This design was run with modified .lib files in place of the original ASAP7 PDK's. Gate delays, capacitances and power were changed (see the excerpt below), so these are not the results of the original ASAP7. The PDK's .lef, .gds and wire RC files are unchanged.

File: src/rtl/ifft_butterfly_pipe_if.sv
// Handshake and data bundle for the pipelined radix-2 IFFT butterfly.
// The source side (sequencer/testbench) uses master; the butterfly uses slave.
interface ifft_butterfly_pipe_if #(
  parameter int N = 3
);
  localparam int W = 1 << N;

  logic                in_valid;
  logic                in_ready;
  logic [1:0]          tw_idx;
  logic signed [W-1:0] in_1_r;
  logic signed [W-1:0] in_1_i;
  logic signed [W-1:0] in_2_r;
  logic signed [W-1:0] in_2_i;

  logic                out_valid;
  logic                out_ready;
  logic signed [W-1:0] out_1_r;
  logic signed [W-1:0] out_1_i;
  logic signed [W-1:0] out_2_r;
  logic signed [W-1:0] out_2_i;

  modport master (
    output in_valid, tw_idx, in_1_r, in_1_i, in_2_r, in_2_i, out_ready,
    input  in_ready, out_valid, out_1_r, out_1_i, out_2_r, out_2_i
  );

  modport slave (
    input  in_valid, tw_idx, in_1_r, in_1_i, in_2_r, in_2_i, out_ready,
    output in_ready, out_valid, out_1_r, out_1_i, out_2_r, out_2_i
  );
endinterface

File: src/rtl/ifft_butterfly_pipe.sv
// Three-stage radix-2 IFFT butterfly: out = (in_1 +/- W8^-k * in_2) / 2, saturated,
// with a single global stall enable driven by downstream backpressure.
module ifft_butterfly_pipe #(
  parameter int N = 3
) (
  input logic                   clk,
  input logic                   rst,
  ifft_butterfly_pipe_if.slave  bus
);
  localparam int W = 1 << N;
  localparam logic signed [W+1:0] sat_max = (W+2)'((1 << (W-1)) - 1);
  localparam logic signed [W+1:0] sat_min = (W+2)'(-(1 << (W-1)));

  function automatic logic signed [W+1:0] sx(input logic signed [W-1:0] v);
    return {{2{v[W-1]}}, v};
  endfunction

  // 1/sqrt(2) ~= 0.703125 as a shift-add; each shift floors toward -inf.
  function automatic logic signed [W+1:0] k_scale(input logic signed [W:0] x);
    logic signed [W+1:0] xe;
    xe = {x[W], x};
    return (xe >>> 1) + (xe >>> 3) + (xe >>> 4) + (xe >>> 6);
  endfunction

  function automatic logic [W-1:0] sat(input logic signed [W+1:0] v);
    if (v > sat_max)      return sat_max[W-1:0];
    else if (v < sat_min) return sat_min[W-1:0];
    else                  return v[W-1:0];
  endfunction

  logic adv;
  assign adv          = !bus.out_valid || bus.out_ready;
  assign bus.in_ready = adv;

  // S1 inputs: rotation helper terms formed before the first register.
  logic signed [W:0] d_in, s_in;
  assign d_in = {bus.in_2_r[W-1], bus.in_2_r} - {bus.in_2_i[W-1], bus.in_2_i};
  assign s_in = {bus.in_2_r[W-1], bus.in_2_r} + {bus.in_2_i[W-1], bus.in_2_i};

  logic                s1_valid;
  logic [1:0]          s1_k;
  logic signed [W-1:0] s1_a_r, s1_a_i, s1_b_r, s1_b_i;
  logic signed [W:0]   s1_d, s1_s;

  logic                s2_valid;
  logic signed [W-1:0] s2_a_r, s2_a_i;
  logic signed [W+1:0] s2_t_r, s2_t_i;

  logic signed [W+1:0] t_r, t_i;

  // NOTE: every output of an always_comb gets a default first so no path leaves it unassigned (no latch).
  always_comb begin
    t_r = sx(s1_b_r);
    t_i = sx(s1_b_i);
    case (s1_k)
      2'd1: begin
        t_r = k_scale(s1_d);
        t_i = k_scale(s1_s);
      end
      2'd2: begin
        t_r = -sx(s1_b_i);
        t_i = sx(s1_b_r);
      end
      2'd3: begin
        t_r = -k_scale(s1_s);
        t_i = k_scale(s1_d);
      end
      default: ;
    endcase
  end

  logic signed [W+1:0] sum_r, sum_i, dif_r, dif_i;
  assign sum_r = sx(s2_a_r) + s2_t_r;
  assign sum_i = sx(s2_a_i) + s2_t_i;
  assign dif_r = sx(s2_a_r) - s2_t_r;
  assign dif_i = sx(s2_a_i) - s2_t_i;

  // NOTE: data registers are reset along with the valids so outputs read zero during reset.
  always_ff @(posedge clk or negedge rst) begin
    if (!rst) begin
      s1_valid      <= 1'b0;
      s1_k          <= '0;
      s1_a_r        <= '0;
      s1_a_i        <= '0;
      s1_b_r        <= '0;
      s1_b_i        <= '0;
      s1_d          <= '0;
      s1_s          <= '0;
      s2_valid      <= 1'b0;
      s2_a_r        <= '0;
      s2_a_i        <= '0;
      s2_t_r        <= '0;
      s2_t_i        <= '0;
      bus.out_valid <= 1'b0;
      bus.out_1_r   <= '0;
      bus.out_1_i   <= '0;
      bus.out_2_r   <= '0;
      bus.out_2_i   <= '0;
    end else if (adv) begin
      s1_valid      <= bus.in_valid;
      s1_k          <= bus.tw_idx;
      s1_a_r        <= bus.in_1_r;
      s1_a_i        <= bus.in_1_i;
      s1_b_r        <= bus.in_2_r;
      s1_b_i        <= bus.in_2_i;
      s1_d          <= d_in;
      s1_s          <= s_in;
      s2_valid      <= s1_valid;
      s2_a_r        <= s1_a_r;
      s2_a_i        <= s1_a_i;
      s2_t_r        <= t_r;
      s2_t_i        <= t_i;
      bus.out_valid <= s2_valid;
      bus.out_1_r   <= sat(sum_r >>> 1);
      bus.out_1_i   <= sat(sum_i >>> 1);
      bus.out_2_r   <= sat(dif_r >>> 1);
      bus.out_2_i   <= sat(dif_i >>> 1);
    end
  end
endmodule

File: src/flat_wrapper.sv
// flat-port wrapper written by rule: the top's interface ports become plain ports
module ifft_butterfly_pipe_flat 
#(
  parameter int N = 3
)
  (clk, rst, bus_in_valid, bus_tw_idx, bus_in_1_r, bus_in_1_i, bus_in_2_r, bus_in_2_i, bus_out_ready, bus_in_ready, bus_out_valid, bus_out_1_r, bus_out_1_i, bus_out_2_r, bus_out_2_i);
  ifft_butterfly_pipe_if #(.N(N)) bus_i ();
  input logic clk;
  input logic rst;
  input wire logic [$bits(bus_i.in_valid)-1:0] bus_in_valid;
  input wire logic [$bits(bus_i.tw_idx)-1:0] bus_tw_idx;
  input wire logic [$bits(bus_i.in_1_r)-1:0] bus_in_1_r;
  input wire logic [$bits(bus_i.in_1_i)-1:0] bus_in_1_i;
  input wire logic [$bits(bus_i.in_2_r)-1:0] bus_in_2_r;
  input wire logic [$bits(bus_i.in_2_i)-1:0] bus_in_2_i;
  input wire logic [$bits(bus_i.out_ready)-1:0] bus_out_ready;
  output wire logic [$bits(bus_i.in_ready)-1:0] bus_in_ready;
  output wire logic [$bits(bus_i.out_valid)-1:0] bus_out_valid;
  output wire logic [$bits(bus_i.out_1_r)-1:0] bus_out_1_r;
  output wire logic [$bits(bus_i.out_1_i)-1:0] bus_out_1_i;
  output wire logic [$bits(bus_i.out_2_r)-1:0] bus_out_2_r;
  output wire logic [$bits(bus_i.out_2_i)-1:0] bus_out_2_i;
  assign bus_i.in_valid = bus_in_valid;
  assign bus_i.tw_idx = bus_tw_idx;
  assign bus_i.in_1_r = bus_in_1_r;
  assign bus_i.in_1_i = bus_in_1_i;
  assign bus_i.in_2_r = bus_in_2_r;
  assign bus_i.in_2_i = bus_in_2_i;
  assign bus_i.out_ready = bus_out_ready;
  assign bus_in_ready = bus_i.in_ready;
  assign bus_out_valid = bus_i.out_valid;
  assign bus_out_1_r = bus_i.out_1_r;
  assign bus_out_1_i = bus_i.out_1_i;
  assign bus_out_2_r = bus_i.out_2_r;
  assign bus_out_2_i = bus_i.out_2_i;
  ifft_butterfly_pipe #(.N(N)) u_core (.clk(clk), .rst(rst), .bus(bus_i));
endmodule
File: config.mk
export PLATFORM = asap7
export DESIGN_NAME = ifft_butterfly_pipe_flat
export DESIGN_NICKNAME = d
export VERILOG_FILES = /design/src/rtl/ifft_butterfly_pipe_if.sv /design/src/rtl/ifft_butterfly_pipe.sv /design/src/flat_wrapper.sv
export SDC_FILE = /design/constraint.sdc
export NUM_CORES = 1
export LEC_CHECK = 0
export BC_NLDM_LIB_FILES = /design/modified/asap7sc7p5t_AO_RVT_FF_nldm_211120.lib /design/modified/asap7sc7p5t_INVBUF_RVT_FF_nldm_220122.lib /design/modified/asap7sc7p5t_OA_RVT_FF_nldm_211120.lib /design/modified/asap7sc7p5t_SIMPLE_RVT_FF_nldm_211120.lib /design/modified/asap7sc7p5t_SEQ_RVT_FF_nldm_220123.lib
export BUFFER_PORTS_ARGS = -buffer_cell BUFx3_ASAP7_75t_R
export CAP_MARGIN = 20
export CORE_ASPECT_RATIO = 0.5
export CORE_MARGIN = 1
export CORE_UTILIZATION = 35
export CORNER = BC
export DETAILED_ROUTE_END_ITERATION = 7
export GPL_ROUTABILITY_DRIVEN = 0
export PLACE_DENSITY_LB_ADDON = 0.08
export SLEW_MARGIN = 25
export SYNTH_ARGS = -nofsm -noshare
export SYNTH_HDL_FRONTEND = slang
export SYNTH_SLANG_ARGS = --single-unit
export TNS_END_PERCENT = 5
File: constraint.sdc
# times in ps, capacitances in fF
create_clock -name clk -period 335 [get_ports clk]
set_input_delay 16.75 -clock clk [delete_from_list [all_inputs] [get_ports clk]]
set_output_delay 16.75 -clock clk [all_outputs]
set_load 1 [all_outputs]
File: asap7_excerpts/config.mk
# Excerpt of asap7/config.mk
# The design's config.mk overrides what is set with ?=.
export DONT_USE_CELLS          = *x1p*_ASAP7* *xp*_ASAP7*
export DONT_USE_CELLS          += SDF* ICG*
export IO_PLACER_H             ?= M4
export IO_PLACER_V             ?= M5
export MIN_ROUTING_LAYER       ?= M2
export MIN_CLK_ROUTING_LAYER   ?= M4
export MAX_ROUTING_LAYER       ?= M7
File: asap7_excerpts/tech.lef
# Excerpt of asap7/lef/asap7_tech_1x_201209.lef
LAYER M1
  TYPE ROUTING ;
  DIRECTION VERTICAL ;
  PITCH 0.036 ;
  WIDTH 0.018 ;
END M1
LAYER M2
  TYPE ROUTING ;
  DIRECTION HORIZONTAL ;
  WIDTH 0.018 ;
  PITCH 0.045 0.036 ;
END M2
LAYER M3
  TYPE ROUTING ;
  DIRECTION VERTICAL ;
  PITCH 0.036 ;
  WIDTH 0.018 ;
END M3
LAYER M4
  TYPE ROUTING ;
  DIRECTION HORIZONTAL ;
  PITCH 0.048 ;
  WIDTH 0.024 ;
END M4
LAYER M5
  TYPE ROUTING ;
  DIRECTION VERTICAL ;
  PITCH 0.048 ;
  WIDTH 0.024 ;
END M5
LAYER M6
  TYPE ROUTING ;
  DIRECTION HORIZONTAL ;
  PITCH 0.064 ;
  WIDTH 0.032 ;
END M6
LAYER M7
  TYPE ROUTING ;
  DIRECTION VERTICAL ;
  PITCH 0.064 ;
  WIDTH 0.032 ;
  TYPE ROUTING ;
  DIRECTION VERTICAL ;
END M7
# Excerpt of asap7/lef/asap7sc7p5t_28_R_1x_220121a.lef
SITE asap7sc7p5t
  CLASS CORE ;
  SIZE 0.054 BY 0.270 ;
END asap7sc7p5t
File: asap7_excerpts/setRC.tcl
# Excerpt of asap7/setRC.tcl
# Resistance in kohm and capacitance in fF, per um of wire. Final timing uses extracted values instead.
set_layer_rc -layer M2 -resistance 4.62311E-02 -capacitance 1.84542E-01
set_layer_rc -layer M3 -resistance 3.63251E-02 -capacitance 1.53955E-01
set_layer_rc -layer M4 -resistance 2.03083E-02 -capacitance 1.89434E-01
set_layer_rc -layer M5 -resistance 1.93005E-02 -capacitance 1.71593E-01
set_layer_rc -layer M6 -resistance 1.18619E-02 -capacitance 1.76146E-01
set_layer_rc -layer M7 -resistance 1.25311E-02 -capacitance 1.47030E-01
set_wire_rc -signal -resistance 3.23151E-02 -capacitance 1.73323E-01
set_wire_rc -clock -resistance 5.13971E-02 -capacitance 1.44549E-01
File: asap7_excerpts/modified/cells.lib
/* modified .lib (not the original values) */
/* An excerpt, not the whole library; the values are the modified ones that the flow read. It holds,
   for a selection of cell families, the type with the most instances after synthesis of the first
   run. Some cells of the worst setup path after synthesis of the first run are included. Some of
   that path's arcs have their delay table, with only the index points near the path's slews and
   loads. Of an arc's conditions, only those that set its delay on the path are kept. The other
   tables are samples, cut to their first index points. All files have the units and conditions of
   the first. Other cells, attributes and tables are omitted. */
/* /design/modified/asap7sc7p5t_AO_RVT_FF_nldm_211120.lib (modified) */
library (asap7sc7p5t_AO_RVT_FF_nldm_211120) {
  delay_model : table_lookup;
  capacitive_load_unit (1,ff);
  leakage_power_unit : "1pW";
  time_unit : "1ps";
  voltage_unit : "1V";
  nom_voltage : 0.77;
  lu_table_template (delay_template_7x7_x1) {
    variable_1 : input_net_transition;
    variable_2 : total_output_net_capacitance;
  }
  power_lut_template (power_template_7x7_x1) {
    variable_1 : input_transition_time;
    variable_2 : total_output_net_capacitance;
  }
  cell (AO21x1_ASAP7_75t_R) {
    area : 0.08748;
    leakage_power () {
      value : 46.7486;
    }
    pin (Y) {
      direction : output;
      function : "(A1 * A2) + (B)";
      max_capacitance : 46.08;
      internal_power () {
        related_pin : "B";
        when : "(!A1 * !A2)";
        rise_power (power_template_7x7_x1) {
          index_1 ("5, 10");
          index_2 ("0.72, 1.44");
          values ( \
            "0.0610359, 0.0639073", \
            "0.0581052, 0.060468" \
          );
        }
      }
    }
    pin (A1) {
      direction : input;
      capacitance : 0.76261;
    }
    pin (A2) {
      direction : input;
      capacitance : 0.780033;
    }
    pin (B) {
      direction : input;
      capacitance : 0.780389;
    }
  }
  cell (AO32x1_ASAP7_75t_R) {
    area : 0.11664;
    pin (Y) {
      direction : output;
      function : "(A1 * A2 * A3) + (B1 * B2)";
      max_capacitance : 46.08;
      timing () {
        related_pin : "B1";
        timing_sense : positive_unate;
        timing_type : combinational;
        when : "(A1 * A2 * !A3 * B2)";
        cell_rise (delay_template_7x7_x1) {
          index_1 ("5, 10");
          index_2 ("0.72, 1.44");
          values ( \
            "9.42642, 10.9833", \
            "10.261, 11.8146" \
          );
        }
      }
    }
    pin (A1) {
      direction : input;
      capacitance : 0.683798;
    }
    pin (A2) {
      direction : input;
      capacitance : 0.577777;
    }
    pin (A3) {
      direction : input;
      capacitance : 0.636461;
    }
    pin (B1) {
      direction : input;
      capacitance : 0.597668;
    }
    pin (B2) {
      direction : input;
      capacitance : 0.544999;
    }
  }
}
/* /design/modified/asap7sc7p5t_INVBUF_RVT_FF_nldm_220122.lib (modified) */
library (asap7sc7p5t_INVBUF_RVT_FF_nldm_211120) {
  lu_table_template (delay_template_7x7_x1) {
    variable_1 : input_net_transition;
    variable_2 : total_output_net_capacitance;
  }
  cell (BUFx2_ASAP7_75t_R) {
    area : 0.0729;
    leakage_power () {
      value : 60.885;
    }
    pin (Y) {
      direction : output;
      function : "A";
      max_capacitance : 92.16;
      timing () {
        related_pin : "A";
        timing_sense : positive_unate;
        timing_type : combinational;
        cell_fall (delay_template_7x7_x1) {
          index_1 ("5, 10, 20, 40");
          index_2 ("2.88, 5.76, 11.52");
          values ( \
            "14.045, 17.4789, 23.7267", \
            "15.5206, 18.9282, 25.1741", \
            "18.3415, 21.7515, 27.9594", \
            "22.737, 26.2633, 32.5527" \
          );
        }
      }
    }
    pin (A) {
      direction : input;
      capacitance : 0.490486;
    }
  }
  cell (INVx1_ASAP7_75t_R) {
    area : 0.04374;
    leakage_power () {
      value : 17.9389;
    }
    pin (Y) {
      direction : output;
      function : "!A";
      max_capacitance : 46.08;
      timing () {
        related_pin : "A";
        timing_sense : negative_unate;
        timing_type : combinational;
        cell_fall (delay_template_7x7_x1) {
          index_1 ("10, 20, 40");
          index_2 ("0.72, 1.44, 2.88");
          values ( \
            "4.37372, 5.87317, 8.41358", \
            "5.50664, 7.51855, 10.6256", \
            "6.91975, 9.63236, 13.8338" \
          );
        }
      }
    }
    pin (A) {
      direction : input;
      capacitance : 0.758925;
    }
  }
}
/* /design/modified/asap7sc7p5t_OA_RVT_FF_nldm_211120.lib (modified) */
library (asap7sc7p5t_OA_RVT_FF_nldm_211120) {
  lu_table_template (delay_template_7x7_x1) {
    variable_1 : input_net_transition;
    variable_2 : total_output_net_capacitance;
  }
  cell (OA21x2_ASAP7_75t_R) {
    area : 0.10206;
    leakage_power () {
      value : 82.8751;
    }
    pin (Y) {
      direction : output;
      function : "(A1 * B) + (A2 * B)";
      max_capacitance : 92.16;
      timing () {
        related_pin : "A1";
        timing_sense : positive_unate;
        timing_type : combinational;
        cell_rise (delay_template_7x7_x1) {
          index_1 ("5, 10, 20");
          index_2 ("1.44, 2.88, 5.76");
          values ( \
            "10.7305, 12.4666, 15.4406", \
            "11.7331, 13.4697, 16.4413", \
            "13.6555, 15.3742, 18.3397" \
          );
        }
      }
    }
    pin (A1) {
      direction : input;
      capacitance : 0.593623;
    }
    pin (A2) {
      direction : input;
      capacitance : 0.62255;
    }
    pin (B) {
      direction : input;
      capacitance : 0.610868;
    }
  }
}
/* /design/modified/asap7sc7p5t_SIMPLE_RVT_FF_nldm_211120.lib (modified) */
library (asap7sc7p5t_SIMPLE_RVT_FF_nldm_250407) {
  lu_table_template (delay_template_7x7) {
    variable_1 : input_net_transition;
    variable_2 : total_output_net_capacitance;
  }
  power_lut_template (power_template_7x7) {
    variable_1 : input_transition_time;
    variable_2 : total_output_net_capacitance;
  }
  cell (AND2x2_ASAP7_75t_R) {
    area : 0.08748;
    cell_leakage_power : 46.6086;
    leakage_power () {
      value : 46.6086;
    }
    pin (Y) {
      direction : output;
      function : "(A * B)";
      max_capacitance : 92.16;
    }
    pin (A) {
      direction : input;
      capacitance : 0.588148;
    }
    pin (B) {
      direction : input;
      capacitance : 0.600091;
    }
  }
  cell (AND3x1_ASAP7_75t_R) {
    area : 0.08748;
    pin (Y) {
      direction : output;
      function : "(A * B * C)";
      max_capacitance : 46.08;
      timing () {
        related_pin : "C";
        timing_sense : positive_unate;
        timing_type : combinational;
        cell_rise (delay_template_7x7) {
          index_1 ("10, 20");
          index_2 ("0.72, 1.44");
          values ( \
            "15.4895, 17.7517", \
            "16.5323, 18.8021" \
          );
        }
      }
    }
    pin (A) {
      direction : input;
      capacitance : 0.679455;
    }
    pin (B) {
      direction : input;
      capacitance : 0.636945;
    }
    pin (C) {
      direction : input;
      capacitance : 0.671234;
    }
  }
  cell (FAx1_ASAP7_75t_R) {
    area : 0.20412;
    cell_leakage_power : 145.43;
    leakage_power () {
      value : 145.43;
    }
    pin (CON) {
      direction : output;
      function : "(!A * !B) + (!A * !CI) + (!B * !CI)";
      max_capacitance : 46.08;
      internal_power () {
        related_pin : "CI";
        rise_power (power_template_7x7) {
          index_1 ("5, 10, 20");
          index_2 ("0.72, 1.44");
          values ( \
            "0.473589, 0.47685", \
            "0.466619, 0.471734", \
            "0.455653, 0.463113" \
          );
        }
      }
    }
    pin (SN) {
      direction : output;
      function : "(A * B * !CI) + (A * !B * CI) + (!A * B * CI) + (!A * !B * !CI)";
      max_capacitance : 46.08;
    }
    pin (A) {
      direction : input;
      capacitance : 2.26804;
    }
    pin (B) {
      direction : input;
      capacitance : 2.4886;
    }
    pin (CI) {
      direction : input;
      capacitance : 1.83293;
    }
  }
  cell (MAJx2_ASAP7_75t_R) {
    area : 0.13122;
    pin (Y) {
      direction : output;
      function : "(A * B) + (A * C) + (B * C)";
      max_capacitance : 92.16;
      timing () {
        related_pin : "C";
        timing_sense : positive_unate;
        timing_type : combinational;
        when : "(A * !B)";
        cell_rise (delay_template_7x7) {
          index_1 ("40, 80");
          index_2 ("1.44, 2.88, 5.76");
          values ( \
            "22.4018, 24.9643, 29.3098", \
            "26.395, 29.0437, 33.4686" \
          );
        }
      }
    }
    pin (A) {
      direction : input;
      capacitance : 0.732699;
    }
    pin (B) {
      direction : input;
      capacitance : 1.38828;
    }
    pin (C) {
      direction : input;
      capacitance : 1.19554;
    }
  }
  cell (NAND2x1_ASAP7_75t_R) {
    area : 0.08748;
    cell_leakage_power : 59.8787;
    leakage_power () {
      value : 59.8787;
    }
    pin (Y) {
      direction : output;
      function : "(!A) + (!B)";
      max_capacitance : 46.08;
      timing () {
        related_pin : "A";
        timing_sense : negative_unate;
        timing_type : combinational;
        cell_rise (delay_template_7x7) {
          index_1 ("5, 10, 20");
          index_2 ("0.72, 1.44");
          values ( \
            "6.20395, 7.80576", \
            "7.51518, 9.12656", \
            "9.83544, 11.7527" \
          );
        }
      }
    }
    pin (A) {
      direction : input;
      capacitance : 0.895553;
    }
    pin (B) {
      direction : input;
      capacitance : 0.896856;
    }
  }
  cell (NOR2x1_ASAP7_75t_R) {
    area : 0.08748;
    cell_leakage_power : 30.2761;
    leakage_power () {
      value : 30.2761;
    }
    pin (Y) {
      direction : output;
      function : "(!A * !B)";
      max_capacitance : 46.08;
      timing () {
        related_pin : "A";
        timing_sense : negative_unate;
        timing_type : combinational;
        cell_rise (delay_template_7x7) {
          index_1 ("5, 10");
          index_2 ("0.72, 1.44, 2.88");
          values ( \
            "3.63815, 4.65107, 6.63221", \
            "4.29164, 5.33689, 7.32794" \
          );
        }
      }
    }
    pin (A) {
      direction : input;
      capacitance : 1.14391;
    }
    pin (B) {
      direction : input;
      capacitance : 1.1594;
    }
  }
  cell (OR3x1_ASAP7_75t_R) {
    area : 0.08748;
    cell_leakage_power : 64.798;
    leakage_power () {
      value : 64.798;
    }
    pin (Y) {
      direction : output;
      function : "(A) + (B) + (C)";
      max_capacitance : 46.08;
      timing () {
        related_pin : "C";
        timing_sense : positive_unate;
        timing_type : combinational;
        cell_rise (delay_template_7x7) {
          index_1 ("5, 10");
          index_2 ("0.72, 1.44");
          values ( \
            "9.69958, 11.5853", \
            "11.0461, 12.9216" \
          );
        }
      }
    }
    pin (A) {
      direction : input;
      capacitance : 0.614473;
    }
    pin (B) {
      direction : input;
      capacitance : 0.576396;
    }
    pin (C) {
      direction : input;
      capacitance : 0.607492;
    }
  }
  cell (TIEHIx1_ASAP7_75t_R) {
    area : 0.04374;
    cell_leakage_power : 0.665931;
    leakage_power () {
      value : 0.665931;
    }
    pin (H) {
      direction : output;
      function : "1";
    }
  }
  cell (XNOR2x2_ASAP7_75t_R) {
    area : 0.16038;
    cell_leakage_power : 166.714;
    leakage_power () {
      value : 166.714;
    }
    pin (Y) {
      direction : output;
      function : "(A * B) + (!A * !B)";
      max_capacitance : 92.16;
    }
    pin (A) {
      direction : input;
      capacitance : 1.04977;
    }
    pin (B) {
      direction : input;
      capacitance : 0.98391;
    }
  }
  cell (XOR2x2_ASAP7_75t_R) {
    area : 0.16038;
    pin (Y) {
      direction : output;
      function : "(A * !B) + (!A * B)";
      max_capacitance : 92.16;
      timing () {
        related_pin : "A";
        timing_sense : non_unate;
        timing_type : combinational;
        cell_rise (delay_template_7x7) {
          index_1 ("10, 20, 40");
          index_2 ("1.44, 2.88");
          values ( \
            "23.9633, 26.4891", \
            "26.4525, 28.9804", \
            "30.1331, 32.641" \
          );
        }
      }
    }
    pin (A) {
      direction : input;
      capacitance : 0.965951;
    }
    pin (B) {
      direction : input;
      capacitance : 1.04929;
    }
  }
}
/* /design/modified/asap7sc7p5t_SEQ_RVT_FF_nldm_220123.lib (modified) */
library (asap7sc7p5t_SEQ_RVT_FF_nldm_220123) {
  lu_table_template (delay_template_7x7) {
    variable_1 : input_net_transition;
    variable_2 : total_output_net_capacitance;
  }
  power_lut_template (passive_power_template_7x1) {
    variable_1 : input_transition_time;
  }
  cell (DFFASRHQNx1_ASAP7_75t_R) {
    area : 0.37908;
    leakage_power () {
      value : 146.817;
    }
    pin (QN) {
      direction : output;
      function : "IQN";
      max_capacitance : 46.08;
      timing () {
        related_pin : "CLK";
        timing_sense : non_unate;
        timing_type : rising_edge;
        cell_fall (delay_template_7x7) {
          index_1 ("5, 10");
          index_2 ("1.44, 2.88, 5.76");
          values ( \
            "21.838, 25.2486, 30.4505", \
            "22.6681, 26.079, 31.2794" \
          );
        }
      }
    }
    pin (CLK) {
      direction : input;
      capacitance : 0.457868;
      internal_power () {
        when : "(!D * !RESETN * !SETN * !QN)";
        rise_power (passive_power_template_7x1) {
          index_1 ("5, 10");
          values ( \
            "0.16725, 0.16483" \
          );
        }
      }
    }
    pin (D) {
      direction : input;
      capacitance : 0.56732;
    }
    pin (RESETN) {
      direction : input;
      capacitance : 0.730647;
    }
    pin (SETN) {
      direction : input;
      capacitance : 1.05966;
    }
    ff (IQN,IQNN) {
      clear : "!SETN";
      clocked_on : "CLK";
      next_state : "!D";
      preset : "!RESETN";
    }
  }
}
Results with the modified .lib:
# Yosys cells after proc, flatten, opt, wreduce, memory -nomap -nowiden

Cells that the tools add are included.

Add/subtract/negate cells: 14
Order comparisons: 8
Equal/unequal tests: 3
Muxes and demuxes: 10
Reductions and logical operators: 2

Operator list:

| kind                                                           | number |
|---|---|
| 2-to-1 mux 8 bit                                               | 8 |
| one-hot mux 10 bit (3 select lines)                            | 2 |
| greater-than comparator 9 x 8 -> 1 bit (second input constant) | 4 |
| less-than comparator 9 x 8 -> 1 bit (second input constant)    | 4 |
| adder 10 x 3 -> 10 bit                                         | 2 |
| adder 8 x 10 -> 10 bit                                         | 2 |
| adder 9 x 5 -> 10 bit                                          | 2 |
| subtractor 8 x 10 -> 10 bit                                    | 2 |
| adder 8 x 6 -> 9 bit                                           | 2 |
| negator 10 bit                                                 | 1 |
| negator 8 -> 10 bit                                            | 1 |
| adder 8 x 8 -> 9 bit                                           | 1 |
| subtractor 8 x 8 -> 9 bit                                      | 1 |
| equality test 2 bit (second input constant)                    | 2 |
| equality test 2 x 1 -> 1 bit (second input constant)           | 1 |
| logical NOT 1 bit                                              | 1 |
| logical OR 1 bit                                               | 1 |

Register bits: 123
Input port bits: 38
Output and inout bits: 34

# Logic depth before layout (Yosys ltp)

Gate-level depths: netlist of the first run.

Word-level depth: 5
Mapped depth: 18
Mapped depth without buffers: 17

# Least setup slack after synthesis of the first run

Ideal clock, no wire load.

Kind: reg2reg
From: register u_core.s1_d[6]
To: register u_core.s2_t_r[6]
Arrival time: 326.8 ps
Path slack: 0.4 ps
Stages on the path, launching flop included: 14
Period minus slack after synthesis: 334.6 ps
Cell sequence: DFFASRHQNx1 BUFx2 INVx1 FAx1 FAx1 FAx1 MAJx2 MAJx2 INVx1 FAx1 XOR2x2 AND3x1 OR3x1 AO32x1

Longest elaborated chain between the ends: 4

RTL lines:

| what                                  | RTL line                   | text |
|---|---|---|
| start, declared                       | ifft_butterfly_pipe.sv:43  | `logic signed [W:0] s1_d, s1_s;` |
| start signal, assigned                | ifft_butterfly_pipe.sv:106 | `s1_d <= d_in;` |
| adder 8 x 6 -> 9 bit                  | ifft_butterfly_pipe.sv:22  | `return (xe >>> 1) + (xe >>> 3) + (xe >>> 4) + (xe >>> 6);` |
| adder 9 x 5 -> 10 bit                 | ifft_butterfly_pipe.sv:22  |  |
| adder 10 x 3 -> 10 bit *              | ifft_butterfly_pipe.sv:22  |  |
| one-hot mux 10 bit (3 select lines) * | ifft_butterfly_pipe.sv:55  | `case (s1_k)` |
| end signal, assigned                  | ifft_butterfly_pipe.sv:111 | `s2_t_r <= t_r;` |
| end, declared                         | ifft_butterfly_pipe.sv:47  | `logic signed [W+1:0] s2_t_r, s2_t_i;` |

Mark *: on every way between the ends. The rest lies on a longest branch, timed or not.
A chain may end at the register's enable or synchronous reset.

# Final worst setup path of the first run

From: register u_core.s2_t_i[0]
To: register, netlist name u_core.bus.out_2_i[3]

Longest elaborated chain between the ends: 4
Elaborated cells on any way between the ends: 5
Those cells by class: add/sub (1); order compare (2); mux (2)

RTL lines:

| what                                | RTL line                   | text |
|---|---|---|
| start, declared                     | ifft_butterfly_pipe.sv:47  |  |
| start signal, assigned              | ifft_butterfly_pipe.sv:112 | `s2_t_i <= t_i;` |
| subtractor 8 x 10 -> 10 bit *       | ifft_butterfly_pipe.sv:76  | `assign dif_i = sx(s2_a_i) - s2_t_i;` |
| less-than comparator 9 x 8 -> 1 bit | ifft_butterfly_pipe.sv:27  | `else if (v < sat_min) return sat_min[W-1:0];` |
| 2-to-1 mux 8 bit                    | ifft_butterfly_pipe.sv:27  |  |
| 2-to-1 mux 8 bit *                  | ifft_butterfly_pipe.sv:26  | `if (v > sat_max) return sat_max[W-1:0];` |

Marked as above.

# Use of the excerpt's cells after synthesis of the first run

Instances and area:

| cell             | number | area of all instances (sq um) |
|---|---|---|
| INVx1            | 149    | 6.517 |
| DFFASRHQNx1      | 119    | 45.111 |
| AO21x1           | 91     | 7.961 |
| FAx1             | 55     | 11.227 |
| AND2x2           | 46     | 4.024 |
| NAND2x1          | 45     | 3.937 |
| OA21x2           | 43     | 4.389 |
| NOR2x1           | 41     | 3.587 |
| BUFx2            | 40     | 2.916 |
| MAJx2            | 27     | 3.543 |
| XNOR2x2          | 23     | 3.689 |
| XOR2x2           | 13     | 2.085 |
| AND3x1           | 13     | 1.137 |
| OR3x1            | 11     | 0.962 |
| AO32x1           | 1      | 0.117 |
| TIEHIx1          | 1      | 0.044 |
| other types (29) | 111    | 14.376 |
| total            | 829    | 115.619 |

# Worst setup path after synthesis of the first run, arc by arc

Ideal clock, no wire load.

Kind: reg2reg
Clock arrival at the launching flip-flop: 0.0 ps

Arcs:

| cell        | timing arc | edges        | input slew (ps) | load (fF) | arc delay (ps) | output arrival (ps) |
|---|---|---|---|---|---|---|
| DFFASRHQNx1 | CLK -> QN  | rise -> fall | 0.0             | 2.98      | 24.6           | 24.6 |
| BUFx2       | A -> Y     | fall -> fall | 14.8            | 7.12      | 21.7           | 46.3 |
| INVx1       | A -> Y     | fall -> rise | 18.6            | 2.42      | 10.5           | 56.8 |
| FAx1        | CI -> CON  | rise -> fall | 13.8            | 2.49      | 20.4           | 77.2 |
| FAx1        | CON -> SN  | fall -> rise | 33.4            | 1.83      | 20.6           | 97.8 |
| FAx1        | CI -> SN   | rise -> fall | 43.2            | 2.49      | 58.2           | 155.9 |
| FAx1        | B -> CON   | fall -> rise | 44.6            | 3.02      | 37.8           | 193.7 |
| MAJx2       | C -> Y     | rise -> rise | 52.5            | 2.56      | 25.7           | 219.4 |
| MAJx2       | B -> Y     | rise -> rise | 12.4            | 2.69      | 22.0           | 241.4 |
| INVx1       | A -> Y     | rise -> fall | 12.5            | 1.83      | 7.0            | 248.4 |
| FAx1        | CI -> CON  | fall -> rise | 8.8             | 0.89      | 15.0           | 263.5 |
| XOR2x2      | A -> Y     | rise -> rise | 25.9            | 2.18      | 28.8           | 292.3 |
| AND3x1      | C -> Y     | rise -> rise | 10.8            | 0.60      | 15.2           | 307.5 |
| OR3x1       | C -> Y     | rise -> rise | 7.7             | 0.60      | 10.1           | 317.6 |
| AO32x1      | B1 -> Y    | rise -> rise | 5.7             | 0.57      | 9.2            | 326.8 |

Arrival time: 326.8 ps
Data required time: 327.2 ps
Path slack: 0.4 ps

Results with the modified .lib:
==> summary.md, run 1 <==
| Metric | Value |
|---|---|
| Post-DR vias/cell | `6.49` |
| WL final | `2500 µm` |
| Worst slack, placed | `-6.18 ps` |
| Fin crit period | `325 ps` |
| Clock tree from TritonCTS | `built` |
| Crit Path Class | `reg -> reg` |
| Slew @ Worst Pin | `191 ps` |
| Share of power burned in registers | `15.2%` |
| Hold EP | `u_core.s1_b_r[5]$_DFFE_PN0P_` |
| Final Hold Violating Endpoints | `0` |
| Worst clock skew | `4.89 ps` |
| Worst Setup Slack, final | `10.5 ps` |
| Final number of setup-violating endpoints | `0` |
| Htree depth | `4` |
| Critical path, cell by cell | `INVx1 -> NAND2x1 -> MAJx2 -> MAJx2 -> MAJx2 -> AO21x1 -> OAI21x1 -> FAx1 -> FAx1 -> INVx1 -> FAx1 -> INVx1 -> FAx1 -> BUFx3 -> OR2x2 -> OA211x2 -> AOI21x1` |
| Final net count | `1210` |
| Synth area leader | `DFFASRHQNx1` |
| Largest family of logic cells by synthesized area | `compound AO/OA/AOI/OAI gates` |
| Crit path capture type | `flop` |
| First-pass GRT wire length | `3990 µm` |
| R2R Setup Slk | `10 ps` |
| Clk pin slew, worst setup/hold paths | `8 ps` |
| Reg-to-reg endpoint | `u_core.bus.out_2_i[3]$_DFFE_PN0P_` |
| Crit-path slowest cell | `FAx1` |
| Routed len/inst | `2.00 µm` |
| Yosys cell types | `45` |
| Worst path most repeated cell | `FAx1` |
| Design Area, Final | `144 µm²` |
| Post-Syn Instances | `829` |
| Pre-Repair DR Iteration Count | `4` |
| Crit Path Max Fanout | `6` |
| Root buffer cell | `BUFx8` |
| M3 Track Usage GR | `14.8%` |
| Syn Std Cell Area | `116 µm²` |
| P_leak | `59.6 nW` |
| Ys Warns | `1` |
| Clock network power share | `17.9%` |
| All-layer global routing usage | `7.68%` |
| Area Growth Syn to Fin | `24.8%` |
| Fmax | `3080 MHz` |
| Cell with the most instances after synthesis | `INVx1` |
| # clock sinks | `119` |
| Seq/Total Area, Yosys | `39.0%` |
| Core region area | `325 µm²` |
| Syn Area/Cell | `0.139 µm²` |
| Fin crit share | `96.9%` |
| M4 Use GR | `2.30%` |
| Combinational power share | `66.9%` |
| Via count | `8096` |
| Top Registers | `u_core.s2_t_i: 9 flops, u_core.s2_t_r: 9 flops` |
| Adder-Cell Fraction of Synth Area | `12.8%` |
| P_sw | `2.06 mW` |
| DRT iter0 DRCs | `244` |
| Grt peak-use layer | `M2` |
| Rel. slew slack | `40.3%` |
| Largest net degree at the start of global routing | `78` |
| ANT nets after route | `0` |
| WP data arrival | `364 ps` |
| R2R depth | `17` |
| Data required time at the worst endpoint | `375 ps` |
| Area contributors post-synth | `DFFASRHQNx1 (39%), FAx1 (9.7%), AO21x1 (6.9%)` |
| DP Area | `129 µm²` |
| M2 GRT Util | `18.5%` |
| Die X | `27.7 µm` |
| Worst skew pair latency | `51 ps` |
| Main synth FF type | `DFFASRHQNx1` |
| Row Count | `47` |
| Ant. Diodes | `0` |
| Worst vdd ir | `7.85 mV` |
| Vias in the first global route | `7664` |
| Post-synthesis compound-gate area fraction | `19.5%` |
| Largest stage delay, worst path | `63 ps` |
| Post-synthesis simple-gate area fraction | `14.1%` |
| Net Sw Frac | `50.6%` |
| Clock buffer depth | `2` |
| Synth async-reset ratio | `100%` |
| Status | `finished, final reports clean` |
| IO Pins | `72` |
| Die area | `411 µm²` |
| Total gr overflow | `0` |
| Origin of the worst min-delay path | `bus_in_2_r[5]` |
| Number of cells on the worst hold path | `4` |
| Final Util | `44.3%` |
| Port buffer count | `71` |
| Initial Util | `35.5%` |
| Crit Reg-Reg Startpoint | `u_core.s2_t_i[0]$_DFFE_PN0P_` |
| Commonest cells post-synth | `INVx1 (149), DFFASRHQNx1 (119), AO21x1 (91)` |
| Drt drc | `0` |
| Count of state elements after synthesis | `119` |
| CP Launch Type | `flop` |
| Internal power | `2.01 mW` |
| PD cells | `28200 nW/µm²` |
| Post-synthesis xor/xnor area fraction | `5.75%` |
| Setup TNS | `0 ps` |
| DP HPWL | `1810 µm` |
| Unrepaired setup endpoints after global routing | `true` |
| Pwr Total | `4.07 mW` |
| Worst Hold Class | `in -> reg` |
| Die Height | `14.9 µm` |
| Share of layout cells above drive strength 1 | `38.4%` |
| Yosys top cell area share | `39.0%` |
| TritonCTS buffer count | `17` |
| Final Max Slew Viols | `0` |
| Maxcap violations | `0` |
-- worst max-delay path by stage --
stage	slack, ps	to	cells past startpoint	from
3_5_place_dp	-6	u_core.bus.out_2_i[3]$_DFFE_PN0P_	16	u_core.s2_t_i[0]$_DFFE_PN0P_
2_1_floorplan	0.4	u_core.s2_t_r[6]$_DFFE_PN0P_	13	u_core.s1_d[6]$_DFFE_PN0P_
3_3_place_gp	-3	u_core.bus.out_2_i[3]$_DFFE_PN0P_	16	u_core.s2_t_i[0]$_DFFE_PN0P_
5_1_grt	-1	u_core.bus.out_2_i[1]$_DFFE_PN0P_	17	u_core.s2_t_i[0]$_DFFE_PN0P_
4_1_cts	-0.3	u_core.s2_t_r[6]$_DFFE_PN0P_	12	u_core.s1_d[5]$_DFFE_PN0P_
6_report	10	u_core.bus.out_2_i[3]$_DFFE_PN0P_	17	u_core.s2_t_i[0]$_DFFE_PN0P_
-- cell usage in the layout (no fill, tap or decap), types with 3 or more instances in the layout --
| master | instances |
|---|---|
| BUFx6f | 5 |
| AOI21x1 | 20 |
| AO22x1 | 3 |
| INVx4 | 3 |
| AND2x2 | 46 |
| OR3x1 | 11 |
| DFFASRHQNx1 | 119 |
| AOI211x1 | 3 |
| AO221x1 | 3 |
| XOR2x2 | 13 |
| OR2x2 | 7 |
| FAx1 | 55 |
| TIEHIx1 | 119 |
| OA21x2 | 43 |
| AND5x1 | 3 |
| BUFx24 | 3 |
| XNOR2x1 | 3 |
| INVx3 | 3 |
| OA222x2 | 4 |
| OA22x2 | 5 |
| OAI21x1 | 7 |
| MAJx2 | 27 |
| OA211x2 | 26 |
| NAND2x1 | 45 |
| BUFx16f | 16 |
| AND3x1 | 13 |
| OR4x1 | 4 |
| BUFx2 | 104 |
| NOR2x1 | 41 |
| BUFx4f | 3 |
| INVx1 | 146 |
| BUFx3 | 89 |
| INVx2 | 4 |
| AND4x1 | 3 |
| XNOR2x2 | 23 |
| AO21x1 | 91 |
-- cells by family (layout without fill, tap and decap cells) --
family                   after synthesis  in the layout
AND/OR/NAND/NOR                      180            180
buffers and inverters                194            377
XOR/XNOR                              41             41
adder cells (fa/ha/maj)               82             82
AO/OA/AOI/OAI                        212            212
other                                  1            119
flip-flops                           119            119
-- through the flow --
step	hold WS, ps	std cells
2_1_floorplan	7.62	947
3_3_place_gp	20.3	1108
3_5_place_dp	20.9	1108
4_1_cts	0.0687	1244
5_1_grt	1.19	1248
6_report	3.69	1248
-- worst max-delay path, delay by kind of cell, from the launching register on --
family	cells	cell delay, ps
compound gates	4	40
fa+ha+maj	7	177
buf+inv	4	46
flops	1	22
simple gates	2	28
-- area by class of cell --
type / count / area, µm²
fillers: 1773 / 181
multi-input cells: 515 / 60.3
flip-flops and latches: 119 / 45.1
repair buffers: 196 / 16.0
clock buffers: 25 / 7.12
inverters: 149 / 6.56
tie cells: 119 / 5.21
well taps: 118 / 3.44
clock inverters: 7 / 0.539
-- routing by layer --
| layer | wire (µm) | share of wire (%) |
|---|---|---|
| M2 | 1080 | 43 |
| M3 | 1210 | 48 |
| M4 | 148 | 5.9 |
| M5 | 58 | 2.3 |
| M6 | 0 | 0 |
| M7 | 0 | 0 |
-- what timing repair did --
item / 4_1_cts / 5_1_grt
cloned: 0 / 0
hold buffers: 102 / 0
pin swaps: 1 / 11
setup buffers: 2 / 4
setup endpoints to repair: 8 / 6
gates resized for setup: 0 / 2
endpoints found under the hold margin: 90 / 0
-- power by group through the flow --
stage / registers, mW / clock network (mW) / logic (mW)
after global placement: 0.623 / 0 / 2.64
after global routing: 0.635 / 0.758 / 2.87
final: 0.619 / 0.729 / 2.72
after floorplan: 0.568 / 0 / 2.31
after detailed placement: 0.624 / 0 / 2.65
after CTS: 0.621 / 0.737 / 2.71
(Power assumes the default switching activity.)
==> inputs of run 2 (changes only) <==
--- a/config.mk
+++ b/config.mk
@@ -15,6 +15,7 @@
 export DETAILED_ROUTE_END_ITERATION = 7
 export GPL_ROUTABILITY_DRIVEN = 0
 export PLACE_DENSITY_LB_ADDON = 0.08
+export REMOVE_ABC_BUFFERS = 1
 export SLEW_MARGIN = 25
 export SYNTH_ARGS = -nofsm -noshare
 export SYNTH_HDL_FRONTEND = slang
Results with the modified .lib:
==> run 2 against run 1 <==
Via count is 0.17% lower. Global-route usage down 0.092 points. Hold slack gained 0.81 ps. Sequential cell count unchanged. Final area about the same. Wire length down 1.2%. Sequential power down 2%. Clock skew rose by 0.49 ps. Clock power decreased by 5.3%. Maximum frequency decreased by 0.63%. Setup slack worse by 2.1 ps. Die area is the same. Largest power group unchanged.
==> summary.md, run 2 (synthesis results as in run 1) <==
| Metric | Value |
|---|---|
| Status | `finished, final reports clean (unchanged)` |
| Final Max Slew Viols | `0 (unchanged)` |
| WL final | `2470 µm (was 2500 µm)` |
| Worst path bufs/invs | `4 (unchanged)` |
| Maxcap violations | `0 (unchanged)` |
| Stages on the worst setup path | `15 (was 17)` |
| R2R Setup Slk | `8 ps (was 10 ps)` |
| Fin crit period | `327 ps (was 325 ps)` |
| Fin crit share | `97.5% (was 96.9%)` |
| Hold Slack | `4.50 ps (was 3.69 ps)` |
| Setup crit end | `u_core.s2_t_r[6]$_DFFE_PN0P_ (was u_core.bus.out_2_i[3]$_DFFE_PN0P_)` |
| Slew @ Worst Pin | `168 ps (was 191 ps)` |
| Row Count | `47 (unchanged)` |
| All-layer global routing usage | `7.59% (was 7.68%)` |
| Drt drc | `0 (unchanged)` |
| Total gr overflow | `0 (unchanged)` |
| Die area | `411 µm² (unchanged)` |
| Commonest cells after routing, fill and taps aside | `INVx1 (148), DFFASRHQNx1 (119), TIEHIx1 (119) (was INVx1 (146), DFFASRHQNx1 (119), TIEHIx1 (119))` |
| WP data arrival | `365 ps (was 364 ps)` |
| Commonest non-fill, non-tap cell in the layout | `INVx1 (unchanged)` |
| Final Util | `44.3% (about the same)` |
| First-pass GRT wire length | `3970 µm (was 3990 µm)` |
| Worst Hold Class | `in -> reg (unchanged)` |
| Delay-heaviest family, CP | `adder cells (unchanged)` |
| Final number of setup-violating endpoints | `0 (unchanged)` |
| IO Pins | `72 (unchanged)` |
| Crit Reg-Reg Startpoint | `u_core.s1_d[4]$_DFFE_PN0P_ (was u_core.s2_t_i[0]$_DFFE_PN0P_)` |
| Post-DR vias/cell | `6.46 (was 6.49)` |
| Crit Path Class | `reg -> reg (unchanged)` |
| DP HPWL | `1800 µm (was 1810 µm)` |
| Htree depth | `4 (unchanged)` |
| Rel. slew slack | `47.6% (was 40.3%)` |
| ANT nets after route | `0 (unchanged)` |
| Crit path capture type | `flop (unchanged)` |
| Initial Util | `35.5% (unchanged)` |
| Placed insts | `1111 (was 1108)` |
| Critical path, cell by cell | `INVx1 -> FAx1 -> INVx1 -> FAx1 -> OR3x1 -> INVx1 -> FAx1 -> MAJx2 -> MAJx2 -> INVx1 -> FAx1 -> XOR2x2 -> AND3x1 -> OR3x1 -> AO32x1 (was INVx1 -> NAND2x1 -> MAJx2 -> MAJx2 -> MAJx2 -> AO21x1 -> OAI21x1 -> FAx1 -> FAx1 -> INVx1 -> FAx1 -> INVx1 -> FAx1 -> BUFx3 -> OR2x2 -> OA211x2 -> AOI21x1)` |
| PD cells | `27900 nW/µm² (was 28200 nW/µm²)` |
| Non-Filler Instances | `1252 (was 1248)` |
| Share of layout cells above drive strength 1 | `38.4% (about the same)` |
| Core region area | `325 µm² (unchanged)` |
| TritonCTS buffer count | `17 (unchanged)` |
| Die X | `27.7 µm (unchanged)` |
| Setup TNS | `0 ps (unchanged)` |
| Ant. Diodes | `0 (unchanged)` |
| Crit Path Max Fanout | `3 (was 6)` |
| Clock buffer depth | `2 (unchanged)` |
| Crit-path slowest cell | `FAx1 (unchanged)` |
| Final net count | `1214 (was 1210)` |
| Largest stage delay, worst path | `39 ps (was 63 ps)` |
| CP Launch Type | `flop (unchanged)` |
| Largest net degree at the start of global routing | `79 (was 78)` |
| Die Height | `14.9 µm (unchanged)` |
| Top Registers | `u_core.s2_t_i: 9 flops, u_core.s2_t_r: 9 flops (unchanged)` |
| Fmax | `3060 MHz (was 3080 MHz)` |
| Pwr Total | `4.03 mW (was 4.07 mW)` |
| Reg-to-reg endpoint | `u_core.s2_t_r[6]$_DFFE_PN0P_ (was u_core.bus.out_2_i[3]$_DFFE_PN0P_)` |
| Clock tree from TritonCTS | `built (unchanged)` |
| Crit path from | `u_core.s1_d[4]$_DFFE_PN0P_ (was u_core.s2_t_i[0]$_DFFE_PN0P_)` |
| R2R depth | `15 (was 17)` |
| Area Growth Syn to Fin | `24.7% (was 24.8%)` |
| Worst clock skew | `5.38 ps (was 4.89 ps)` |
| Via count | `8082 (was 8096)` |
| Pre-Repair DR Iteration Count | `4 (unchanged)` |
| Vias in the first global route | `7686 (was 7664)` |
| P_leak | `59.5 nW (was 59.6 nW)` |
| # clock sinks | `119 (unchanged)` |
| DRT iter0 DRCs | `199 (was 244)` |
| Final Hold Violating Endpoints | `0 (unchanged)` |
| Clk pin slew, worst setup/hold paths | `8 ps (about the same)` |
| Port buffer count | `71 (unchanged)` |
| Worst skew pair latency | `51 ps (about the same)` |
| Data required time at the worst endpoint | `374 ps (was 375 ps)` |
| Worst vdd ir | `6.85 mV (was 7.85 mV)` |
| Routed len/inst | `1.97 µm (was 2.00 µm)` |
| Root buffer cell | `BUFx8 (unchanged)` |
[run 2: how the worst min path moves through the flow]
stage	cells after the start	slack [ps]	end	start
floorplan	0	8	u_core.bus.out_1_i[0]$_DFFE_PN0P_	rst
global placement	1	21	u_core.bus.out_2_r[7]$_DFFE_PN0P_	u_core.bus.out_2_r[7]$_DFFE_PN0P_
detailed placement	1	21	u_core.bus.out_2_r[7]$_DFFE_PN0P_	u_core.bus.out_2_r[7]$_DFFE_PN0P_
CTS	4	0.1	u_core.s1_b_i[5]$_DFFE_PN0P_	bus_in_2_i[5]
global route	4	2	u_core.s1_b_i[6]$_DFFE_PN0P_	bus_in_2_i[6]
finish	4	4	u_core.s1_b_i[6]$_DFFE_PN0P_	bus_in_2_i[6]
[run 2: metrics by stage]
stage          cell area [µm²]  worst slack (ps)
6_report                   144              8.42
4_1_cts                    144             0.459
5_1_grt                    144             -3.59
3_3_place_gp               129              6.21
3_5_place_dp               129              1.26
2_1_floorplan              117              -159
[run 2: worst min-delay path: stages]
cell,delay [ps]
BUFx2,9
BUFx3,13
BUFx2,13
AO21x1,8
[run 2: cell type report]
cell class	instances	area (µm²)
Timing Repair Buffer	200	16.4
Tap cell	118	3.44
Clock inverter	10	0.685
Multi-Input combinational cell	515	60.3
Sequential cell	119	45.1
Tie cell	119	5.21
Fill cell	1719	181
Inverter	149	6.53
Clock buffer	22	6.53
[run 2: routing by layer]
| metal | track usage [%] | up-vias | wire length [µm] |
|---|---|---|---|
| M1 | - | 3015 | - |
| M2 | 19.1 | 4683 | 1110 |
| M3 | 13.9 | 312 | 1140 |
| M4 | 1.94 | 72 | 131 |
| M5 | 2.40 | 0 | 80 |
| M6 | 0 | 0 | 0 |
| M7 | 0 | - | 0 |
[run 2: report_power, final]
part	internal, mW	total, mW	switching (mW)
combinational	1.14	2.73	1.59
sequential	0.407	0.608	0.201
clock	0.430	0.690	0.261
[run 2: what timing repair did]
| item | 4_1_cts | 5_1_grt |
|---|---|---|
| pin swaps | 3 | 4 |
| setup buffers | 0 | 2 |
| hold buffers | 107 | 0 |
| endpoints found under the setup margin | 1 | 4 |
| endpoints found under the hold margin | 86 | 0 |
| gates resized for setup | 0 | 0 |
==> inputs of run 3 (changes only) <==
--- a/config.mk
+++ b/config.mk
@@ -9,7 +9,7 @@
 export BUFFER_PORTS_ARGS = -buffer_cell BUFx3_ASAP7_75t_R
 export CAP_MARGIN = 20
 export CORE_ASPECT_RATIO = 0.5
-export CORE_MARGIN = 1
+export CORE_MARGIN = 3
 export CORE_UTILIZATION = 35
 export CORNER = BC
 export DETAILED_ROUTE_END_ITERATION = 7
Results with the modified .lib:
==> run 3 against run 2 <==
The flow now finishes with violations (hold timing). Register-to-register slack about the same. Die area up 45%. Sequential share of layout area up 0.24 points. Largest cell class unchanged. Via count up 1.7%. Wire length up 6.8%. Clock skew up 2.8 ps. Largest power group unchanged. Count of clock-buffer cells in the layout up 1. Critical path type unchanged.
==> summary.md, run 3 (synthesis results as in run 1) <==
| Metric | Value |
|---|---|
| Status | `finished with violations (was finished, final reports clean)` |
| Failing checks | `hold timing` |
| Top Registers | `u_core.s2_t_i: 9 flops, u_core.s2_t_r: 9 flops (unchanged)` |
| Reg-to-reg endpoint | `u_core.s2_t_r[6]$_DFFE_PN0P_ (unchanged)` |
| Crit path capture type | `flop (unchanged)` |
| Worst Hold Class | `in -> reg (unchanged)` |
| M3 routed WL | `1270 µm (was 1140 µm)` |
| # clock sinks | `119 (unchanged)` |
| Pre-Repair DR Iteration Count | `4 (unchanged)` |
| Drt drc | `0 (unchanged)` |
| Final number of setup-violating endpoints | `0 (unchanged)` |
| Core region area | `319 µm² (was 325 µm²)` |
| P_leak | `58.8 nW (was 59.5 nW)` |
| Number of cells on the worst hold path | `4 (unchanged)` |
| Crit Path Max Fanout | `3 (unchanged)` |
| Pwr Total | `4.01 mW (was 4.03 mW)` |
| Fin crit share | `97.6% (was 97.5%)` |
| Worst clock skew | `8.17 ps (was 5.38 ps)` |
| Commonest cells after routing, fill and taps aside | `INVx1 (143), DFFASRHQNx1 (119), TIEHIx1 (119) (was INVx1 (148), DFFASRHQNx1 (119), TIEHIx1 (119))` |
| Share of layout cells above drive strength 1 | `38.6% (was 38.4%)` |
| Clock tree from TritonCTS | `built (unchanged)` |
| Vias in the first global route | `7529 (was 7686)` |
| Register area | `45.1 µm² (unchanged)` |
| PD cells | `28000 nW/µm² (was 27900 nW/µm²)` |
| Largest net degree at the start of global routing | `64 (was 79)` |
| Ant. Diodes | `0 (unchanged)` |
| IO Pins | `72 (unchanged)` |
| Uppermost layer routed | `M5 (unchanged)` |
| DP HPWL | `1970 µm (was 1800 µm)` |
| Final net count | `1210 (was 1214)` |
| Setup TNS | `0 ps (unchanged)` |
| Worst vdd ir | `7.83 mV (was 6.85 mV)` |
| Crit Reg-Reg Startpoint | `u_core.s1_d[5]$_DFFE_PN0P_ (was u_core.s1_d[4]$_DFFE_PN0P_)` |
| Rel. slew slack | `43.7% (was 47.6%)` |
| R2R Setup Slk | `8 ps (about the same)` |
| All-layer global routing usage | `5.35% (was 7.59%)` |
| Clock buffer depth | `2 (unchanged)` |
| Placed insts | `1110 (was 1111)` |
| Port buffer count | `71 (unchanged)` |
| Die X | `31.7 µm (was 27.7 µm)` |
| Die area | `598 µm² (was 411 µm²)` |
| Root buffer cell | `BUFx8 (unchanged)` |
| CP Launch Type | `flop (unchanged)` |
| M2 WL | `1100 µm (was 1110 µm)` |
| M4 Wirelength | `155 µm (was 131 µm)` |
| Initial Util | `36.3% (was 35.5%)` |
| First-pass GRT wire length | `4090 µm (was 3970 µm)` |
| Total gr overflow | `0 (unchanged)` |
| Routed len/inst | `2.11 µm (was 1.97 µm)` |
| ANT nets after route | `0 (unchanged)` |
| Worst skew pair latency | `53 ps (was 51 ps)` |
| Die Height | `18.9 µm (was 14.9 µm)` |
| R2R depth | `12 (was 15)` |
| Fmax | `3060 MHz (about the same)` |
| Htree depth | `4 (unchanged)` |
| WL final | `2630 µm (was 2470 µm)` |
| Via count | `8220 (was 8082)` |
| Final Hold Violating Endpoints | `1 (was 0)` |
| Origin of the worst min-delay path | `bus_in_2_i[4] (was bus_in_2_i[6])` |
| Data required time at the worst endpoint | `374 ps (about the same)` |
| Fill cells | `1756 (was 1719)` |
| Post-DR vias/cell | `6.60 (was 6.46)` |
| Commonest non-fill, non-tap cell in the layout | `INVx1 (unchanged)` |
| Row Count | `46 (was 47)` |
| Final Max Slew Viols | `0 (unchanged)` |
| Slew @ Worst Pin | `180 ps (was 168 ps)` |
| WP data arrival | `366 ps (was 365 ps)` |
| Area Growth Syn to Fin | `23.8% (was 24.7%)` |
| Non-Filler Instances | `1245 (was 1252)` |
| Maxcap violations | `0 (unchanged)` |
| Hold Slack | `-0.00135 ps (was 4.50 ps)` |
| Clk pin slew, worst setup/hold paths | `8 ps (about the same)` |
| Multi-input logic area | `60.3 µm² (unchanged)` |
| Fin crit period | `327 ps (about the same)` |
| Hold EP | `u_core.s1_d[4]$_DFFE_PN0P_ (was u_core.s1_b_i[6]$_DFFE_PN0P_)` |
| TritonCTS buffer count | `17 (unchanged)` |
| Crit Path Class | `reg -> reg (unchanged)` |
| DRT iter0 DRCs | `256 (was 199)` |
## run 3: timing repair
action | CTS | global route
endpoints found under the setup margin | 8 | 4
setup buffers | 1 | 5
pin swaps | 1 | 11
resized for setup | 0 | 5
hold buffers | 98 | 0
endpoints found under the hold margin | 64 | 0
## run 3: how the worst max path moves through the flow
stage | start | to | slack, ps
2_1_floorplan | u_core.bus.out_valid$_DFFE_PN0P_ | u_core.s2_t_r[7]$_DFFE_PN0P_ | -159
3_3_place_gp | u_core.s2_t_i[0]$_DFFE_PN0P_ | u_core.bus.out_2_i[3]$_DFFE_PN0P_ | -4
3_5_place_dp | u_core.s2_t_i[0]$_DFFE_PN0P_ | u_core.bus.out_2_i[3]$_DFFE_PN0P_ | -5
4_1_cts | u_core.s1_d[5]$_DFFE_PN0P_ | u_core.s2_t_r[6]$_DFFE_PN0P_ | -5
5_1_grt | u_core.s1_d[4]$_DFFE_PN0P_ | u_core.s2_t_r[6]$_DFFE_PN0P_ | -0.9
6_report | u_core.s1_d[5]$_DFFE_PN0P_ | u_core.s2_t_r[6]$_DFFE_PN0P_ | 8
## run 3: worst max-delay path, stage by stage, from the launching register on
cell and delay [ps]:
DFFASRHQNx1 24, INVx2 9, FAx1 48, FAx1 58
FAx1 34, MAJx2 28, MAJx2 21, INVx2 6
FAx1 16, XOR2x2 31, AND3x1 16, OR3x1 11
AO32x1 10
## run 3: power by group
part / switching (mW) / internal [mW] / leakage (nW)
logic: 1.59 / 1.14 / 43.5
registers: 0.213 / 0.407 / 10.8
clock network: 0.249 / 0.402 / 4.49
total: 2.06 / 1.95 / 58.8
## run 3: area by class of cell
class	instances	area share, %
Multi-Input combinational cell	515	42.1
Inverter	149	4.61
Tie cell	119	3.64
Timing Repair Buffer	196	11.0
Sequential cell	119	31.5
Tap cell	116	2.36
Clock buffer	23	4.36
Clock inverter	8	0.356
## run 3: layer usage
metal | GRT usage [%] | up-vias
M1 | - | 3004
M2 | 12.7 | 4781
M3 | 10.1 | 359
M4 | 1.42 | 76
M5 | 1.86 | 0
M6 | 0 | 0
M7 | 0 | -
## run 3: metrics by stage
stage	util, %	setup slack [ps]	cell area [µm²]
floorplan	-	-159	117
global placement	40.4	-4.01	129
detailed placement	40.4	-4.64	129
CTS	44.8	-5.06	143
global route	44.9	-0.893	143
finish	44.9	8.20	143
